File: src/rtl/ka_82bit_seq.sv
// ka_82bit_seq -- iterative 82x82 carry-less Karatsuba multiplier.
// One combinational 41-bit Karatsuba core is reused for the low, high
// and middle sub-products on three successive cycles, then the 163-bit
// product is recombined and held on y until the consumer accepts it.
// Optional feature macro: KA82_SEQ_PERF_CNT_EN (completed-operation counter).

// ka_41bit -- combinational 41x41 carry-less product (81 bits), one
// Karatsuba level over a 21/20-bit split.
module ka_41bit (
   input  logic [40:0] i_a,
   input  logic [40:0] i_b,
   output logic [80:0] o_p
);

   // Schoolbook carry-less product of two 21-bit polynomials.
   function automatic logic [40:0] f_clmul21(input logic [20:0] x, input logic [20:0] z);
      logic [40:0] acc;
      acc = '0;
      for (int i = 0; i < 21; i++) begin
         if (z[i]) acc = acc ^ ({20'b0, x} << i);
      end
      return acc;
   endfunction

   logic [20:0] w_a_hi;
   logic [20:0] w_b_hi;
   logic [40:0] w_lo;
   logic [40:0] w_hi;
   logic [40:0] w_mm;
   logic [40:0] w_mid;

   assign w_a_hi = {1'b0, i_a[40:21]};
   assign w_b_hi = {1'b0, i_b[40:21]};
   assign w_lo   = f_clmul21(i_a[20:0], i_b[20:0]);
   assign w_hi   = f_clmul21(w_a_hi, w_b_hi);
   assign w_mm   = f_clmul21(i_a[20:0] ^ w_a_hi, i_b[20:0] ^ w_b_hi);
   assign w_mid  = w_mm ^ w_lo ^ w_hi;
   assign o_p    = ({40'b0, w_hi} << 42) ^ ({40'b0, w_mid} << 21) ^ {40'b0, w_lo};

endmodule

module ka_82bit_seq (
   input  logic         clk,
   input  logic         rst_n,
   input  logic         clear,
   input  logic         in_valid,
   output logic         in_ready,
   input  logic [81:0]  a,
   input  logic [81:0]  b,
   output logic         out_valid,
   input  logic         out_ready,
   output logic [162:0] y,
   output logic         busy,
   output logic [31:0]  op_count
);

   typedef enum logic [2:0] {
      S_IDLE    = 3'd0,
      S_MUL_LO  = 3'd1,
      S_MUL_HI  = 3'd2,
      S_MUL_MID = 3'd3,
      S_DONE    = 3'd4
   } state_t;

   state_t         r_state;
   state_t         w_next;
   logic [81:0]    r_a;
   logic [81:0]    r_b;
   logic [80:0]    r_p_lo;
   logic [80:0]    r_p_hi;
   logic [162:0]   r_y;
   logic [40:0]    w_op_a;
   logic [40:0]    w_op_b;
   logic [80:0]    w_prod;
   logic [80:0]    w_mid;
   logic [162:0]   w_y_next;
   logic           w_in_ready;
   logic           w_out_valid;

   ka_41bit u_ka41 (
      .i_a (w_op_a),
      .i_b (w_op_b),
      .o_p (w_prod)
   );

   // Middle term removes the low/high contributions; overlap recombination.
   assign w_mid    = w_prod ^ r_p_lo ^ r_p_hi;
   assign w_y_next = {r_p_hi, 82'b0} ^ ({82'b0, w_mid} << 41) ^ {82'b0, r_p_lo};

   // State register.
   always_ff @(posedge clk or negedge rst_n) begin
      if (!rst_n) r_state <= S_IDLE;
      else        r_state <= w_next;
   end

   // Next state, handshake outputs and shared-core operand mux.
   always_comb begin
      w_next      = r_state;
      w_in_ready  = 1'b0;
      w_out_valid = 1'b0;
      w_op_a      = '0;
      w_op_b      = '0;
      case (r_state)
         S_IDLE: begin
            w_in_ready = 1'b1;
            if (in_valid) w_next = S_MUL_LO;
         end
         S_MUL_LO: begin
            w_op_a = r_a[40:0];
            w_op_b = r_b[40:0];
            w_next = S_MUL_HI;
         end
         S_MUL_HI: begin
            w_op_a = r_a[81:41];
            w_op_b = r_b[81:41];
            w_next = S_MUL_MID;
         end
         S_MUL_MID: begin
            w_op_a = r_a[40:0] ^ r_a[81:41];
            w_op_b = r_b[40:0] ^ r_b[81:41];
            w_next = S_DONE;
         end
         S_DONE: begin
            w_out_valid = 1'b1;
            if (out_ready) w_next = S_IDLE;
         end
         default: w_next = S_IDLE;
      endcase
      // Abort overrides every handshake, including a capture in IDLE.
      if (clear) w_next = S_IDLE;
   end

   // Operand capture, sub-product registers and result register; an abort
   // freezes them so a partial product never reaches y.
   always_ff @(posedge clk or negedge rst_n) begin
      if (!rst_n) begin
         r_a    <= '0;
         r_b    <= '0;
         r_p_lo <= '0;
         r_p_hi <= '0;
         r_y    <= '0;
      end else if (!clear) begin
         case (r_state)
            S_IDLE: begin
               if (in_valid) begin
                  r_a    <= a;
                  r_b    <= b;
                  r_p_lo <= '0;
                  r_p_hi <= '0;
               end
            end
            S_MUL_LO:  r_p_lo <= w_prod;
            S_MUL_HI:  r_p_hi <= w_prod;
            S_MUL_MID: r_y    <= w_y_next;
            default: ;
         endcase
      end
   end

`ifdef KA82_SEQ_PERF_CNT_EN
   logic        r_op_count;
   logic [31:0] r_op_cnt;
   logic        w_hs;

   assign w_hs = (r_state == S_DONE) && out_ready && !clear;

   // Completed-operation counter; wraps naturally, cleared only by rst_n.
   always_ff @(posedge clk or negedge rst_n) begin
      if (!rst_n)    r_op_cnt <= '0;
      else if (w_hs) r_op_cnt <= r_op_cnt + 32'd1;
   end

   // Registered handshake marker kept for observation alongside the count.
   always_ff @(posedge clk or negedge rst_n) begin
      if (!rst_n) r_op_count <= 1'b0;
      else        r_op_count <= w_hs;
   end

   assign op_count = r_op_cnt;
`else
   assign op_count = 32'h0;
`endif

   assign in_ready  = w_in_ready;
   assign out_valid = w_out_valid;
   assign busy      = (r_state != S_IDLE);
   assign y         = r_y;

endmodule

File: config.mk
export PLATFORM = ihp-sg13g2
export DESIGN_NAME = ka_82bit_seq
export DESIGN_NICKNAME = d
export VERILOG_FILES = /design/src/rtl/ka_82bit_seq.sv
export SDC_FILE = /design/constraint.sdc
export NUM_CORES = 2
export LEC_CHECK = 0
export BUFFER_PORTS_ARGS = -buffer_cell sg13g2_buf_1
export CAP_MARGIN = 20
export CORE_ASPECT_RATIO = 2
export CORE_MARGIN = 35
export CORE_UTILIZATION = 40
export CTS_CLUSTER_SIZE = 5
export DETAILED_ROUTE_END_ITERATION = 8
export PLACE_DENSITY = 0.67
export SKIP_CTS_REPAIR_TIMING = 1
export SYNTH_ARGS = -nofsm -noshare
export SYNTH_HDL_FRONTEND = slang
export SYNTH_SLANG_ARGS = --single-unit
File: constraint.sdc
create_clock -name clk -period 4.93 [get_ports clk]
set_clock_uncertainty 0.05 [all_clocks]
set_input_delay 0.986 -clock clk [delete_from_list [all_inputs] [get_ports clk]]
set_output_delay 0.986 -clock clk [all_outputs]
set_load 0.01 [all_outputs]
# [After elaboration in Yosys (flattened, before gate mapping)]
# Index checks and enable logic that the tools add are counted.
# Widths: inputs -> output; s select.
[word_totals] register_bits=492 inputBits=169 out_inout_bits=198 wordCells=167
[classes] n_eq_ne=7 mux=73 bitwise_logic=72 n_reduce_logical=9
[op_table] cell="$mux 41" n=59
[op_table] cell="$pmux 81 s2" n=2
[op_table] cell="$pmux 41 s3" n=2
[op_table] cell="$xor 41x41->41" n=6
[op_table] cell="$xor 163x122->163" n=1
[op_table] cell="$xor 163x81->163" n=1
[op_table] cell="$xor 81x81->81" n=2
[op_table] cell="$xor 41x22->41" n=3
[op_table] cell="$xor 41x23->41" n=3
[op_table] cell="$xor 41x24->41" n=3
[op_table] cell="$xor 41x25->41" n=3
[op_table] cell="$xor 41x26->41" n=3
[op_table] cell="$xor 41x27->41" n=3
[op_table] cell="$xor 41x28->41" n=3
[op_table] cell="$xor 41x29->41" n=3
[op_table] cell="$xor 41x30->41" n=3
[op_table] cell="$xor 41x31->41" n=3
[op_table] cell="$xor 41x32->41" n=3
[op_table] cell="$xor 41x33->41" n=3
[op_table] cell="$xor 41x34->41" n=3
[op_table] cell="$xor 41x35->41" n=3
[op_table] cell="$xor 41x36->41" n=3
[op_table] cell="$xor 41x37->41" n=3
[op_table] cell="$xor 41x38->41" n=3
[op_table] cell="23 further kinds" n=37

# [Depth between registers and ports, before layout]
[logic_depth] ltp_word=52 ltp_mapped=19 mapped_depth_nobuf=13

# [Modules after synthesis]
# Synthesis repeated with hierarchy kept, for this count alone.
[unflattened] cells_unflattened=4923 hier_area_um2=76411.6
[modules_own_cells] mod="ka_82bit_seq" instances=1 cells_per_inst=2011 area_each_um2=43079.3 seq_area_each_um2=24102.5
[modules_own_cells] mod="ka_41bit" instances=1 cells_per_inst=2912 area_each_um2=33332.3 seq_area_each_um2=0.0

# [Least setup slack after synthesis]
# OpenSTA, ideal clock, no wires.
[synth_timing] kind="reg-to-output" startpoint="reg r_state[2]" endpoint="out in_ready" t_arrival_ns=1.249 required_time_ns=3.894 path_slack_ns=2.645 path_stages_with_launch=11 n_path_buf=8 path_cell_list="dfrbpq_1 -> buf_4 -> buf_2 -> buf_4 -> buf_4 -> buf_4 -> buf_2 -> buf_2 -> buf_2 -> or3_1 -> inv_1"
[synth_via] elab_chain_cells=2
[synth_rtl] item="from (decl)" line="65" source="state_t r_state;"
[synth_rtl] item="from (signal assigned)" line="93" source="else r_state <= w_next;"
[synth_rtl] item="$logic_not 3->1" line="103" source="case (r_state)"
[synth_rtl] item="$mux 1" line="103"
[synth_rtl] item="to (decl)" line="47" source="output logic in_ready,"
# No other way between the ends.

# [Worst setup path in the final report]
[layout_timing] startpoint="reg r_state[0]" endpoint="reg r_y[76], in the netlist y[76]"
[layout_via] elab_chain_cells=52 elab_cells_between_ends=137 classes_between="eq/ne: 3; mux: 64; bitwise: 69; reduce/logical: 1"
[layout_rtl] item="$eq 3x2->1 (tied with other cells)" line="103, 143"
[layout_rtl] item="$pmux 41 s3" line="103"
[layout_rtl] item="$xor 21x20->21" line="36" source="assign w_mm = f_clmul21(i_a[20:0] ^ w_a_hi, i_b[20:0] ^ w_b_hi);"
[layout_rtl] item="$mux 21" line="20" source="if (z[i]) acc = acc ^ ({20'b0, x} << i);"
[layout_rtl] item="$xor 41x22->41" line="20"
[layout_rtl] item="$mux 41" line="20"
[layout_rtl] item="$xor 41x23->41" line="20"
[layout_rtl] item="$mux 41" line="20"
[layout_rtl] item="[34 not listed]"
[layout_rtl] item="$xor 41x41->41" line="20"
[layout_rtl] item="$mux 41" line="20"
[layout_rtl] item="$xor 41x41->41 (2 in a row)" line="37" source="assign w_mid = w_mm ^ w_lo ^ w_hi;"
[layout_rtl] item="$xor 81x62->81" line="38" source="assign o_p = ({40'b0, w_hi} << 42) ^ ({40'b0, w_mid} << 21) ^ {40'b0, w_lo};"
[layout_rtl] item="$xor 81x41->81" line="38"
[layout_rtl] item="$xor 81x81->81 (2 in a row)" line="87" source="assign w_mid = w_prod ^ r_p_lo ^ r_p_hi;"
[layout_rtl] item="$xor 163x122->163" line="88" source="assign w_y_next = {r_p_hi, 82'b0} ^ ({82'b0, w_mid} << 41) ^ {82'b0, r_p_lo};"
[layout_rtl] item="$xor 163x81->163" line="88"
[layout_rtl] item="to (signal assigned)" line="154" source="S_MUL_MID: r_y <= w_y_next;"
[layout_rtl] item="to (decl)" line="71" source="logic [162:0] r_y;"
# Parallel ways exist; a longest one is shown, timed or not.
# A chain may end at the register's enable or synchronous reset.

==> reports/results.ini <==
[timing]
max_freq_ghz = 0.2435
tightest_slew_ns = 0.8179
holdWs_ns = 0.2290
setup_violations = 0
finalCritPeriodShare = 0.8331
finalMaxSlewViolations = 0
final.min_clock_period_ns = 4.107
fin_tns_setup_ns = 0
drv_fanout = 1
worst_slack_ns = 0.8229
rsz0062_at_grt = no
max_slew_margin = 0.6738
hold_viol = 0

[cells_and_area]
final_layout_size_suffix_gt1_frac = 0.03286
final_nets = 5908
nFillCells = 11520
n_antenna_cell = 0
area_delta_synth_final_pct = 8.950
mostFrequentLayoutCell = xnor2_1
mostFrequentLayoutCells = xnor2_1 (1262), nand2_1 (1015), buf_1 (875)

[critical_path]
cp_slowest_cell = xor2_1
cp_common_cell = xnor2_1
critPathMaxStageDelay_ns = 0.53
arrival_ns = 4.28
critical_path_class = reg2reg
critPathLaunchType = flip-flop
reg2reg_slack_ns = 0.82
crit_required_ns = 5.10
worstPathMaxFanout = 8
worstSetupEndpointType = flip-flop
critical_path.cell_chain = buf_4 -> buf_1 -> nand2_2 -> xor2_1 -> xnor2_1 -> and2_1 -> buf_1 -> buf_1 -> nand2_1 -> xnor2_1 -> xnor2_1 -> xnor2_1 -> xnor2_1 -> xnor2_1 -> xnor2_1 -> xnor2_1 -> o21ai_1

[logic_synthesis]
syn_area_mm2 = 0.07624
syn_avg_cell_area_um2 = 14.66
ys_top_cells_by_area = dfrbpq_1 (32%), xnor2_1 (24%), nand2_1 (9.7%)
yosysWarnings = 1
ys_ff_latch = 492
synth_area_leader_cell = dfrbpq_1
ys_seq_area_frac = 0.3161
syn_inst = 5202
synth_cell_types = 31
yosysTopAreaCellShare = 0.3161

[clocking]
cts_tree = done
cts_sinks = 492
clock_path_buffers = 3
root_buffer = buf_16
cts.clk_slew.worst_paths_ns = 0.02
htree_levels = 4
cts_buffers = 116
clkLatencyLatePin_ns = 0.39

[drt]
vias = 37560
drc_errors = 0
drt-wirelength-per-cell_um = 39.27
drt_wl_total_um = 225800
first_iter_violations = 3314
wl_metal2_um = 103100
dr.pass1.iters = 5
wl_metal4_um = 34300
avgViaCountPerCell = 6.530
drtAntennaViolNets = 0
metal3_length_um = 87750

[die]
coreArea_mm2 = 0.1890
rows = 162
start_util = 0.4034
die-area_mm2 = 0.2603
dieHeight_um = 687.4
nWellTaps = 0
die_w_um = 378.7
ios = 367

[grt]
gr-total-overflow = 0
grtUsagemetal2 = 0.2691
antenna_found_initial = 1
grt_max_degree = 17
busiest_layer = Metal2
grt_first_pass_wirelength_um = 312100
grt_use_total = 0.1099
gr-usage-metal3 = 0.1509
grt_use_metal4 = 0.03355
grt_pass1_vias = 35210

[placed_design]
dp_slack_ns = 1.006
globalplace.congestion = 0.6318
port_buffers = 334
hpwlAfterDp_um = 189700

[flow_run]
drv_cap = 0

[power_and_ir_drop]
p_leak_nw = 7054
vdd_drop_max_v = 0.01181
p_total_mw = 23.65
p_per_area_mw_per_mm2 = 284.7

[outcome]
status = finished with violations
violations = max-fanout violations

[worst_hold_path]
min_path_type = reg2reg

-- cells in the mapped netlist --
master    number
or2_1         34
and3_1         4
nor2_1       790
xnor2_1     1262
nor2b_1       24
buf_4        136
nand2_1     1015
nand3_1       15
a22oi_1       23
dfrbpq_1     492
buf_1        148
tielo          1
or3_1          1
a21o_1         1
o21ai_1      243
nand2b_1       8
nor3_1        15
mux2_1       249
inv_2          1
nor3_2         1
nor2_2        11
nand3b_1       4
nand2_2       17
buf_16        11
buf_8         24
xor2_1       417
and2_1        34
a21oi_1        1
nand4_1        4
inv_1         19
buf_2        197
-- worst max-delay path, delay by kind of cell, from the launching register on --
family | cells | cell delay, ns
xor+xnor | 9 | 2.20
buf+inv | 4 | 0.85
simple gates | 3 | 0.46
flops | 1 | 0.25
compound gates | 1 | 0.12
-- worst paths after layout --
path	to	from	cells after the start
min reg2reg	y[115]	y[115]	2
min in group asynchronous	r_a[58]	rst_n	2
max	y[76]	r_state[0]	17
min	y[115]	y[115]	2
max reg2reg	y[76]	r_state[0]	17
max in group asynchronous	y[89]	rst_n	6
-- sequential cells by signal, summed over array words and instances (netlist names) --
name,flops
y,163
r_a,82
r_b,82
r_p_hi,81
r_p_lo,81
r_state,3
-- through the flow --
step	instance area [µm²]	utilization	std cells
detailed placement	77190	0.4084	5621
finish	83070	0.4395	5751
global route	83070	0.4395	5751
CTS	83070	0.4395	5751
floorplan	76470	-	5233
global placement	77190	0.4084	5621
-- cells by family after synthesis --
kind of cell,count (synthesis),share of synthesized area
xor+xnor,1679,0.3196
mux,249,0.05926
buf+inv,536,0.07884
flops,492,0.3161
compound gates,268,0.03247
other cells,1,0.00009519
simple gates,1977,0.1936
-- metal layers --
layer | vias up | part of all wire
Metal1 | 17390 | -
Metal2 | 17540 | 0.46
Metal3 | 2541 | 0.39
Metal4 | 88 | 0.15
Metal5 | - | 0.0030
-- cell type report --
cell class	count	area, µm²	share of cell area
sequential	492	24100	0.2902
clock buffer	130	5875	0.07072
timing repair buffer	904	6624	0.07975
multi-input combinational	4173	46120	0.5552
inverter	20	110.7	0.001332
tie	32	232.2	0.002796
-- power by group --
part | internal [mW] | switching (mW)
clock network | 3.79 | 1.51
registers | 7.04 | 0.642
logic | 3.73 | 6.93
total | 14.6 | 9.09
Note: power is estimated with default switching activity, not from simulation.
